--- config.mk ---
export PLATFORM = ihp-sg13g2
export DESIGN_NAME = xvga_timing_gen_flat
export DESIGN_NICKNAME = d
export VERILOG_FILES = /design/src/rtl/xvga_timing_gen_pkg.sv /design/src/rtl/xvga_timing_gen_if.sv /design/src/rtl/xvga_timing_gen_sync_axis_counter.sv /design/src/rtl/xvga_timing_gen.sv /design/src/flat_wrapper.sv
export SDC_FILE = /design/constraint.sdc
export NUM_CORES = 1
export LEC_CHECK = 0
export BUFFER_PORTS_ARGS = -buffer_cell sg13g2_buf_2
export CORE_UTILIZATION = 55
export DETAILED_ROUTE_END_ITERATION = 8
export PLACE_DENSITY = 0.83
export SETUP_SLACK_MARGIN = 0.3
export SKIP_LAST_GASP = 1
export SLEW_MARGIN = 20
export SYNTH_ARGS = -nofsm -noshare
export SYNTH_HDL_FRONTEND = slang
export SYNTH_SLANG_ARGS = --single-unit
--- constraint.sdc ---
create_clock -name vclock -period 1.7 [get_ports vclock]
set_input_delay 0.34 -clock vclock [delete_from_list [all_inputs] [get_ports vclock]]
set_output_delay 0.34 -clock vclock [all_outputs]
set_load 0.01 [all_outputs]
--- src/rtl/xvga_timing_gen_pkg.sv ---
// Shared 1024x768 raster timing constants and helpers.
// Count widths, default porch/sync geometry, derived sync windows.
package display_timing_pkg;

  localparam int HCOUNT_W = 11;
  localparam int VCOUNT_W = 10;
  localparam int FCOUNT_W = 16;

  localparam int XVGA_H_ACTIVE = 1024;
  localparam int XVGA_H_FP     = 24;
  localparam int XVGA_H_SYNC   = 136;
  localparam int XVGA_H_BP     = 160;
  localparam int XVGA_H_TOTAL  = XVGA_H_ACTIVE + XVGA_H_FP
                               + XVGA_H_SYNC + XVGA_H_BP;

  localparam int XVGA_V_ACTIVE = 768;
  localparam int XVGA_V_FP     = 3;
  localparam int XVGA_V_SYNC   = 6;
  localparam int XVGA_V_BP     = 29;
  localparam int XVGA_V_TOTAL  = XVGA_V_ACTIVE + XVGA_V_FP
                               + XVGA_V_SYNC + XVGA_V_BP;

  localparam int HSYNC_START = XVGA_H_ACTIVE + XVGA_H_FP;
  localparam int HSYNC_END   = HSYNC_START + XVGA_H_SYNC;
  localparam int VSYNC_START = XVGA_V_ACTIVE + XVGA_V_FP;
  localparam int VSYNC_END   = VSYNC_START + XVGA_V_SYNC;

  // Maps "inside the sync window" onto the pin level.
  function automatic logic sync_drive(
    input logic asserted,
    input bit   active_low
  );
    return asserted ^ active_low;
  endfunction

endpackage

--- src/rtl/xvga_timing_gen_if.sv ---
// Raster timing bundle from the generator to display consumers.
// master drives counts/syncs/blank/strobes; slave observes them.
interface xvga_timing_gen_if;
  import display_timing_pkg::*;

  logic [HCOUNT_W-1:0] hcount;
  logic [VCOUNT_W-1:0] vcount;
  logic                hsync;
  logic                vsync;
  logic                blank;
  logic                line_start;
  logic                frame_start;
  logic [FCOUNT_W-1:0] frame_count;

  modport master (
    output hcount, vcount, hsync, vsync, blank,
    output line_start, frame_start, frame_count
  );

  modport slave (
    input hcount, vcount, hsync, vsync, blank,
    input line_start, frame_start, frame_count
  );
endinterface

--- src/rtl/xvga_timing_gen_sync_axis_counter.sv ---
// One raster axis: wrapping counter plus sync/blank decode.
// Ports: clk, rst_n, step in; count, wrap, in_sync, in_blank out.
module sync_axis_counter #(
  parameter int ACTIVE = 1024,
  parameter int FP     = 24,
  parameter int SYNC   = 136,
  parameter int BP     = 160,
  parameter int W      = 11
) (
  input  logic         clk,
  input  logic         rst_n,
  input  logic         step,
  output logic [W-1:0] count,
  output logic         wrap,
  output logic         in_sync,
  output logic         in_blank
);

  localparam int TOTAL = ACTIVE + FP + SYNC + BP;
  localparam int S0    = ACTIVE + FP;
  localparam int S1    = S0 + SYNC;
  localparam logic [W-1:0] LAST = W'(TOTAL - 1);

  if (TOTAL > 2**W || TOTAL < 1) begin : g_bad_total
    $error("sync_axis_counter: total %0d exceeds %0d bits",
           TOTAL, W);
  end

  logic [W-1:0] nxt;
  logic [31:0]  nxt32;

  assign wrap = step && (count == LAST);

  always_comb begin
    nxt = count;
    if (step) nxt = wrap ? '0 : count + W'(1);
  end

  // Decode describes the value count takes at the next edge,
  // so the owner can register it alongside the count.
  assign nxt32    = 32'(nxt);
  assign in_sync  = (nxt32 >= 32'(S0)) && (nxt32 < 32'(S1));
  assign in_blank = nxt32 >= 32'(ACTIVE);

  always_ff @(posedge clk) begin
    if (!rst_n) count <= '0;
    else        count <= nxt;
  end

endmodule

--- src/rtl/xvga_timing_gen.sv ---
// XVGA raster timing source: counts, syncs, blank, strobes.
// Ports: vclock, reset (sync, active-low), en; vid (master).
module xvga_timing_gen
  import display_timing_pkg::*;
#(
  parameter int H_ACTIVE        = XVGA_H_ACTIVE,
  parameter int H_FP            = XVGA_H_FP,
  parameter int H_SYNC          = XVGA_H_SYNC,
  parameter int H_BP            = XVGA_H_BP,
  parameter int V_ACTIVE        = XVGA_V_ACTIVE,
  parameter int V_FP            = XVGA_V_FP,
  parameter int V_SYNC          = XVGA_V_SYNC,
  parameter int V_BP            = XVGA_V_BP,
  parameter bit SYNC_ACTIVE_LOW = 1'b1
) (
  input  logic              vclock,
  input  logic              reset,
  input  logic              en,
  xvga_timing_gen_if.master vid
);

  localparam int H_TOTAL = H_ACTIVE + H_FP + H_SYNC + H_BP;
  localparam int V_TOTAL = V_ACTIVE + V_FP + V_SYNC + V_BP;

  if (H_TOTAL > 2**HCOUNT_W || V_TOTAL > 2**VCOUNT_W)
  begin : g_bad_geometry
    $error("xvga_timing_gen: totals %0d/%0d overflow counts",
           H_TOTAL, V_TOTAL);
  end

  logic [HCOUNT_W-1:0] h_count;
  logic [VCOUNT_W-1:0] v_count;
  logic                h_wrap;
  logic                v_wrap;
  logic                h_in_sync;
  logic                v_in_sync;
  logic                h_in_blank;
  logic                v_in_blank;

  logic                hsync_q;
  logic                vsync_q;
  logic                blank_q;
  logic                line_q;
  logic                frame_q;
  logic [FCOUNT_W-1:0] fcount_q;

  sync_axis_counter #(
    .ACTIVE (H_ACTIVE),
    .FP     (H_FP),
    .SYNC   (H_SYNC),
    .BP     (H_BP),
    .W      (HCOUNT_W)
  ) u_h (
    .clk      (vclock),
    .rst_n    (reset),
    .step     (en),
    .count    (h_count),
    .wrap     (h_wrap),
    .in_sync  (h_in_sync),
    .in_blank (h_in_blank)
  );

  // Vertical advances only on the horizontal wrap, so vsync
  // can only change when hcount presents 0.
  sync_axis_counter #(
    .ACTIVE (V_ACTIVE),
    .FP     (V_FP),
    .SYNC   (V_SYNC),
    .BP     (V_BP),
    .W      (VCOUNT_W)
  ) u_v (
    .clk      (vclock),
    .rst_n    (reset),
    .step     (en && h_wrap),
    .count    (v_count),
    .wrap     (v_wrap),
    .in_sync  (v_in_sync),
    .in_blank (v_in_blank)
  );

  always_ff @(posedge vclock) begin
    if (!reset) begin
      hsync_q  <= SYNC_ACTIVE_LOW;
      vsync_q  <= SYNC_ACTIVE_LOW;
      blank_q  <= 1'b0;
      line_q   <= 1'b0;
      frame_q  <= 1'b0;
      fcount_q <= '0;
    end else begin
      hsync_q <= sync_drive(h_in_sync, SYNC_ACTIVE_LOW);
      vsync_q <= sync_drive(v_in_sync, SYNC_ACTIVE_LOW);
      blank_q <= h_in_blank || v_in_blank;
      line_q  <= h_wrap;
      frame_q <= h_wrap && v_wrap;
      if (h_wrap && v_wrap) fcount_q <= fcount_q + 1'b1;
    end
  end

  assign vid.hcount      = h_count;
  assign vid.vcount      = v_count;
  assign vid.hsync       = hsync_q;
  assign vid.vsync       = vsync_q;
  assign vid.blank       = blank_q;
  assign vid.line_start  = line_q;
  assign vid.frame_start = frame_q;
  assign vid.frame_count = fcount_q;

endmodule

--- src/flat_wrapper.sv ---
// flat-port wrapper written by rule: the top's interface ports become plain ports
module xvga_timing_gen_flat import display_timing_pkg::*;
#(
  parameter int H_ACTIVE        = XVGA_H_ACTIVE,
  parameter int H_FP            = XVGA_H_FP,
  parameter int H_SYNC          = XVGA_H_SYNC,
  parameter int H_BP            = XVGA_H_BP,
  parameter int V_ACTIVE        = XVGA_V_ACTIVE,
  parameter int V_FP            = XVGA_V_FP,
  parameter int V_SYNC          = XVGA_V_SYNC,
  parameter int V_BP            = XVGA_V_BP,
  parameter bit SYNC_ACTIVE_LOW = 1'b1
)
  (vclock, reset, en, vid_hcount, vid_vcount, vid_hsync, vid_vsync, vid_blank, vid_line_start, vid_frame_start, vid_frame_count);
  xvga_timing_gen_if vid_i ();
  input  logic vclock;
  input  logic reset;
  input  logic en;
  output wire logic [$bits(vid_i.hcount)-1:0] vid_hcount;
  output wire logic [$bits(vid_i.vcount)-1:0] vid_vcount;
  output wire logic [$bits(vid_i.hsync)-1:0] vid_hsync;
  output wire logic [$bits(vid_i.vsync)-1:0] vid_vsync;
  output wire logic [$bits(vid_i.blank)-1:0] vid_blank;
  output wire logic [$bits(vid_i.line_start)-1:0] vid_line_start;
  output wire logic [$bits(vid_i.frame_start)-1:0] vid_frame_start;
  output wire logic [$bits(vid_i.frame_count)-1:0] vid_frame_count;
  assign vid_hcount = vid_i.hcount;
  assign vid_vcount = vid_i.vcount;
  assign vid_hsync = vid_i.hsync;
  assign vid_vsync = vid_i.vsync;
  assign vid_blank = vid_i.blank;
  assign vid_line_start = vid_i.line_start;
  assign vid_frame_start = vid_i.frame_start;
  assign vid_frame_count = vid_i.frame_count;
  xvga_timing_gen #(.H_ACTIVE(H_ACTIVE), .H_FP(H_FP), .H_SYNC(H_SYNC), .H_BP(H_BP), .V_ACTIVE(V_ACTIVE), .V_FP(V_FP), .V_SYNC(V_SYNC), .V_BP(V_BP), .SYNC_ACTIVE_LOW(SYNC_ACTIVE_LOW)) u_core (.vclock(vclock), .reset(reset), .en(en), .vid(vid_i));
endmodule
# Yosys cells after proc, flatten, opt, wreduce, memory -nomap -nowiden
# Cells that the tools add are included.
totals:
  memories: 0
  regBits: 42
  latchBits: 0
  in_bits: 3
  ramBits: 0
  romBits: 0
op_classes:
  add_sub_neg: 3
  shifts: 0
  multipliers: 0
  eq_ne: 2
  n_lt_le_gt_ge: 6
  n_reduce_logical: 7
  bitwise: 2
  div_mod_pow: 0
  n_mux: 4
ops:
  columns: ["cell", "count"]
  rows:
  - [">= comparator 11 bit, second input constant", 2]
  - ["two-way mux 11 bit", 2]
  - [">= comparator 10 bit, second input constant", 2]
  - ["two-way mux 10 bit", 2]
  - ["adder 16 x 1 -> 16 bit, second input constant", 1]
  - ["adder 11 x 1 -> 11 bit, second input constant", 1]
  - ["== test 11 bit, second input constant", 1]
  - ["less-than comparator 11 bit, second input constant", 1]
  - ["adder 10 x 1 -> 10 bit, second input constant", 1]
  - ["== test 10 bit, second input constant", 1]
  - ["less-than comparator 10 bit, second input constant", 1]
  - ["logical AND 1 bit", 6]
  - ["inverter 1 bit", 2]
  - ["logical OR 1 bit", 1]

# Logic depth before layout (Yosys ltp)
# Gate-level depths: netlist of the first run.
depth:
  depth_word: 9
  mapped_depth: 7
  depth_no_buf: 6

# Modules after synthesis
# A second synthesis of the first run with hierarchy kept.
hier_totals:
  hier_cells: 239
  hier_area_um2: 4093.3
modules_own_cells:
  columns: ["mod", "cells_per_inst", "instances", "area_per_inst_um2"]
  rows:
  - ["xvga_timing_gen", 96, 1, 1827.1]
  - ["sync_axis_counter (u_core.u_h)", 74, 1, 1193.9]
  - ["sync_axis_counter (u_core.u_v)", 69, 1, 1072.3]

# Worst setup path after synthesis of the first run
# No wires, ideal clock.
synth_timing:
  path_kind: "input port to flip-flop"
  start: "in en"
  end: "reg u_core.fcount_q[12], in the netlist u_core.vid.frame_count[12]"
  n_path_buf: 1
  slack_ps: 175
  cell_stages: 6
  arrival_time_ps: 1398
  required_time_ps: 1573
  path_cell_list: "nand4_1 > nor4_2 > nand4_1 > buf_2 > or3_1 > a21oi_1"
synth_between:
  elab_chain_cells: 4
synth_lines:
  columns: ["element", "line_no", "rtl"]
  rows:
  - ["start: declaration", "flat_wrapper.sv:18", "input logic en;"]
  - ["logical AND 1 bit", "xvga_timing_gen_sync_axis_counter.sv:32", "assign wrap = step && (count == LAST);"]
  - ["logical AND 1 bit", "xvga_timing_gen.sv:74", ".step (en && h_wrap),"]
  - ["logical AND 1 bit", "xvga_timing_gen_sync_axis_counter.sv:32", null]
  - ["logical AND 1 bit *", "xvga_timing_gen.sv:95", "if (h_wrap && v_wrap) fcount_q <= fcount_q + 1'b1;"]
  - ["end signal: assignment", "xvga_timing_gen.sv:95", null]
  - ["end: declaration", "xvga_timing_gen.sv:45", "logic [FCOUNT_W-1:0] fcount_q;"]
# Every way passes the cells marked *; elsewhere a longest branch is shown, timed or not.
# A chain may end at the register's enable or synchronous reset.

# Worst setup path after layout of the first run
layout_timing:
  start: "in en"
  end: "reg u_core.fcount_q[10], in the netlist u_core.vid.frame_count[10]"
# The elaborated chain is that of the path after synthesis.

==> results_dict.tcl, run 1 <==
set metrics [dict create \
    power.internal_mw 1.55 \
    metal3_length_um 2990 \
    wirelength_um 7570 \
    cap_violations 0 \
    n_antenna_cell 0 \
    drv_slew 0 \
    yosys_warnings 1 \
    crit_fanout 6 \
    cp_data_arrival_time_ns 1.44 \
    hpwl_um 5430 \
    outcome "finished clean" \
    layout.nets 358 \
    routedWlPerCell_um 21.1 \
    setup_viol 0 \
    max-vdd-ir-drop_mv 3.53 \
    ys.flop_type "dfrbpq_1" \
    clkPwrFrac 0.237 \
    die_y_um 120 \
    cts_max_level 3 \
    metal4_length_um 298 \
    ys_types 25 \
    clk_pin_slew_worst_paths_ns 0.04 \
    hold_viol 0 \
    crit_type "in2reg" \
    synth_seq_area_share 0.520 \
    cp-end-kind "flop" \
    fin_setup_tns_ns 0 \
    grt_max_degree 9 \
    die_w_um 120 \
    highest_layer "Metal5" \
    portBuffers 44 \
    hp-class "reg2reg" \
    slew_headroom 0.919 \
    fin_area_um2 5070 \
    drive_gt1_frac 0.201 \
    drv_fanout 0 \
    cts_tree "done" \
    cts_root_buf "buf_4" \
    worstSkewPairLatency_ns 0.23 \
    rows 22 \
    cts.path.max_buffers 2 \
    ios 45 \
    vias 2013 \
    first_global_vias 1954 \
    power_density_nw_per_um2 357 \
    placed_area_um2 4730 \
    grt.overflow.total 0 \
    initial_utilization 0.564 \
    holdBufCountCts 0 \
    rsz0062_at_grt "yes" \
    antenna_found_initial 0 \
    period_needed_ns 1.34 \
    clkSinkCount 42 \
    fmax_ghz 0.745 \
    tap_cells 0 \
    ant_nets 0 \
    area_delta_synth_final_pct 28.0 \
    power.leakage_nw 147 \
    drt-metal2-wl_um 4260 \
    avgSynthCellArea_um2 17.1 \
    grt_pass1_wl_um 11900 \
    finClkSkew_ns 0.00368 \
    syn_inst 232 \
    period_share 0.790 \
    drt_iter0_markers 94 \
    nFillCells 336 \
    track_usage 0.0737 \
    drc 0 \
    ys_ff_latch 42 \
    syn_area_um2 3960 \
    p_comb_frac 0.024 \
    dr.pass1.iters 4 \
    p_sw_frac 0.142 \
    dieArea_um2 14400 \
    tightest_slew_ns 0.203 \
    pwr-share-seq 0.739 \
    cts_buffers 9 \
    cp-start-kind "input pin" \
    gp_congestion 0.482 \
    core_um2 7030 \
    vias_per_cell 5.61 \
    crit_required_ns 1.80 \
    switchingPower_mw 0.257 \
]
==> synth_stat cells (5+ instances only) <==
library cell | count | area [um2]
and2_1 | 9 | 81.6
nor2_1 | 25 | 181
and4_1 | 8 | 116
nand3_1 | 11 | 99.8
xnor2_1 | 9 | 131
or3_1 | 13 | 165
nand4_1 | 13 | 142
nand2_1 | 15 | 109
inv_1 | 5 | 27.2
a21oi_1 | 19 | 172
dfrbpq_1 | 42 | 2060
buf_1 | 7 | 50.8
o21ai_1 | 19 | 172
xor2_1 | 12 | 174
and3_1 | 5 | 63.5
==> critical path: stages <==
cell	delay, ns
buf_2	0.08
nand4_1	0.12
buf_2	0.10
nor4_2	0.17
buf_1	0.11
nand4_1	0.09
buf_2	0.12
buf_2	0.10
or3_1	0.13
a21oi_1	0.07
==> worst paths after layout <==
check	startpoint	to	slack (ns)	cells after the start
worst min register to register	u_core.vid.frame_count[10]	u_core.vid.frame_count[10]	0.33	2
worst max register to register	u_core.u_h.count[0]	u_core.vid.frame_count[10]	0.37	9
worst max-delay path	en	u_core.vid.frame_count[10]	0.36	10
worst min-delay path	u_core.vid.frame_count[10]	u_core.vid.frame_count[10]	0.33	2
==> registers in the layout, summed over array words and instances (netlist names) <==
name / count
u_core.vid.frame_count: 16
u_core.u_h.count: 11
u_core.u_v.count: 10
u_core.vid.blank: 1
u_core.vid.frame_start: 1
u_core.vid.hsync: 1
u_core.vid.line_start: 1
u_core.vid.vsync: 1
==> kinds of logic after synthesis <==
logic type | count (synthesis) | share of synthesized area
compound gates | 39 | 0.0907
flops | 42 | 0.520
other cells | 1 | 0.00183
simple gates | 116 | 0.289
buf+inv | 13 | 0.0220
xor+xnor | 21 | 0.0770
==> routing by layer <==
metal,vias to the layer above,GRT usage
Metal5,-,0
Metal3,60,0.107
Metal1,1062,-
Metal2,889,0.199
Metal4,2,0
==> power groups by stage <==
stage                     sequential, mW  combinational [mW]  clock [mW]
final                               1.34              0.0427       0.429
after global routing                1.33              0.0491       0.489
after CTS                           1.34              0.0335       0.446
after detailed placement            1.35              0.0333           0
after global placement              1.35              0.0325           0
after floorplan                     1.35              0.0200           0
==> per-stage QoR <==
stage	setup slack, ns	hold slack (ns)	power [mW]	utilization	cells
after floorplan	0.198	0.316	1.37	-	273
after global placement	0.0998	0.312	1.39	0.673	325
after detailed placement	0.0383	0.323	1.39	0.673	325
after CTS	0.303	0.322	1.82	0.707	348
after global routing	0.275	0.315	1.87	0.721	359
final	0.358	0.332	1.81	0.721	359
==> timing repair <==
| action | 4_1_cts | 5_1_grt |
|---|---|---|
| setup buffers | 8 | 11 |
| pin swaps | 4 | 5 |
| setup endpoints to repair | 17 | 23 |
| gates resized for setup | 3 | 9 |
==> layout make-up <==
cell class                      count  area [um2]  area share
Tie cell                           42         305      0.0602
Clock inverter                      6        32.7     0.00645
Timing Repair Buffer               79         686       0.135
Clock buffer                        9         131      0.0258
Inverter                            5        27.2     0.00537
Multi-Input combinational cell    176        1810       0.358
Sequential cell                    42        2070       0.409
==> cells in the final DEF (no fill, tap or decap), types with 11 or more instances in the layout <==
master and instances:
or3_1 13, inv_1 11, buf_2 50, dfrbpq_1 35, nand4_1 13, o21ai_1 19
buf_1 26, a21oi_1 19, tiehi 42, nor2_1 25, nand2_1 15, buf_4 12
xor2_1 12, nand3_1 11
(Power assumes the default switching activity.)
==> run 2: changes to the inputs <==
==> constraint.sdc (replaced) <==
create_clock -name vclock -period 1.3 [get_ports vclock]
set_input_delay 0.26 -clock vclock [delete_from_list [all_inputs] [get_ports vclock]]
set_output_delay 0.26 -clock vclock [all_outputs]
set_load 0.01 [all_outputs]
==> run 2 against run 1 <==
  * The flow now finishes with violations (negative setup slack)
  * Clock power rose by 33%
  * Clock skew grew 0.0021 ns
  * Via count is 2.4% higher
  * Sequential power increased by 30%
  * Routed wire length down 0.54%
  * Register-to-register slack got worse by 0.39 ns
  * First-iteration DRC count is 5.3% higher
  * Final area rose by 7.2%
  * Final cell count up 8.4%
  * Worst hold slack got worse by 0.085 ns
  * Die area did not move
  * Largest power group unchanged
  * Largest cell class unchanged
==> results_dict.tcl, run 2 (synthesis results as in run 1) <==
set metrics [dict create \
    hp-start "reset" \
    power_density_nw_per_um2 437 \
    drive_gt1_frac 0.234 \
    switchingPower_mw 0.337 \
    dieArea_um2 14400 \
    cap_violations 0 \
    grt.overflow.total 0 \
    dr.pass1.iters 4 \
    rr_endpoint "u_core.vid.frame_count[6]" \
    gp_congestion 0.472 \
    pwr-share-seq 0.734 \
    metal4_usage 0.00133 \
    hp-class "in2reg" \
    clkSinkCount 42 \
    grt_most_used_layer "Metal2" \
    worstHoldPathCells 2 \
    layout.nets 387 \
    slew_headroom 0.919 \
    cts_buffers 9 \
    portBuffers 44 \
    crit_required_ns 1.40 \
    finClkSkew_ns 0.00576 \
    max-vdd-ir-drop_mv 5.17 \
    drc 0 \
    cts_max_level 3 \
    hold_viol 0 \
    antenna_found_initial 0 \
    crit_chain "or2_1 > nor4_2 > buf_1 > nand4_1 > buf_4 > buf_8 > or3_1 > a21oi_2" \
    rows 22 \
    power.internal_mw 2.04 \
    cp-start-kind "flop" \
    period_share 1.02 \
    grt_max_degree 9 \
    ios 45 \
    routedWlPerCell_um 19.4 \
    final_common_cell "buf_2" \
    ant_nets 0 \
    cts_root_buf "buf_4" \
    tightest_slew_ns 0.202 \
    worst_hold_slack_ns 0.247 \
    total_power_mw 2.38 \
    outcome "finished with violations" \
    clk_pin_slew_worst_paths_ns 0.05 \
    cp_slowest_cell "nor4_2" \
    r2r_start "u_core.u_h.count[6]" \
    min_to "u_core.vid.frame_count[4]" \
    first_global_vias 2061 \
    core_um2 7030 \
    power.leakage_nw 136 \
    vias 2061 \
    crit_cells 8 \
    fin_setup_tns_ns -0.136 \
    crit_type "reg2reg" \
    drv_fanout 0 \
    final_cell_mix "58 x buf_2, 42 x buf_1, 42 x tiehi" \
    fmax_ghz 0.756 \
    path_buf_inv 3 \
    largest_reg_flops 16 \
    period_needed_ns 1.32 \
    hpwl_um 5710 \
    worstSkewPairLatency_ns 0.23 \
    grt_pass1_wl_um 12100 \
    grt_use_metal3 0.112 \
    die_y_um 120 \
    cp-end-kind "flop" \
    post-route-util 0.773 \
    holdBufCountCts 0 \
    fin_ws_ns -0.0226 \
    die_w_um 120 \
    dpl_worst_slack_ns -0.166 \
    vias_per_cell 5.30 \
    path_delay_family "simple AND/OR/NAND/NOR gates" \
    crit_fanout 8 \
    area_delta_synth_final_pct 37.2 \
    tap_cells 0 \
    p_sw_frac 0.142 \
    use_metal2 0.197 \
    setup_viol 10 \
    cts_tree "done" \
    cp_data_arrival_time_ns 1.42 \
    wirelength_um 7530 \
    clkPwrFrac 0.240 \
    p_comb_frac 0.025 \
    rsz0062_at_grt "yes" \
    violations "negative setup slack" \
    initial_utilization 0.564 \
    critPathMaxStageDelay_ns 0.22 \
    drt_iter0_markers 99 \
    cts.path.max_buffers 2 \
    n_antenna_cell 0 \
    reg2regPathDepth 8 \
    track_usage 0.0749 \
    reg2reg_slack_ns -0.02 \
    drv_slew 0 \
]
-- run 2: through the flow --
step / instances / cell area, um2
after floorplan: 273 / 4270
after global placement: 360 / 5020
after detailed placement: 360 / 5020
after CTS: 382 / 5270
after global routing: 389 / 5430
final: 389 / 5430
-- run 2: how the worst max path moves through the flow --
stage | endpoint | start | slack, ns
2_1_floorplan | u_core.vid.frame_count[12] | en | -0.12
3_3_place_gp | u_core.vid.frame_count[14] | en | -0.11
3_5_place_dp | u_core.vid.frame_count[14] | en | -0.17
4_1_cts | u_core.vid.frame_count[13] | u_core.u_h.count[2] | -0.02
5_1_grt | u_core.vid.frame_count[13] | u_core.u_h.count[6] | -0.13
6_report | u_core.vid.frame_count[6] | u_core.u_h.count[6] | -0.02
-- run 2: per-layer routing --
metal   wire length, um  vias up
Metal1                -     1124
Metal2             4300      890
Metal3             3010       47
Metal4              219        0
Metal5                0        -
-- run 2: worst register-to-register path: stages (launching register included) --
cell and delay [ns]:
dfrbpq_1 0.20, or2_1 0.15, nor4_2 0.22, buf_1 0.12, nand4_1 0.10, buf_4 0.12, buf_8 0.08, or3_1 0.14
a21oi_2 0.06
-- run 2: power groups by stage --
| stage | Clock, mW | Sequential, mW | Combinational, mW |
|---|---|---|---|
| 2_1_floorplan | 0 | 1.77 | 0.0263 |
| 3_3_place_gp | 0 | 1.77 | 0.0487 |
| 3_5_place_dp | 0 | 1.77 | 0.0503 |
| 4_1_cts | 0.595 | 1.74 | 0.0520 |
| 5_1_grt | 0.645 | 1.74 | 0.0694 |
| 6_report | 0.571 | 1.74 | 0.0604 |
-- run 2: repair_timing --
action	CTS	global route
setup endpoints to repair	37	45
resized for setup	10	24
pin swaps	12	11
setup buffers	6	7
-- run 2: layout make-up --
type	instances	area (um2)
Clock buffer	10	138
Clock inverter	6	32.7
Fill cell	287	1590
Inverter	5	27.2
Multi-Input combinational cell	176	1860
Sequential cell	42	2060
Tie cell	42	305
Timing Repair Buffer	108	1010
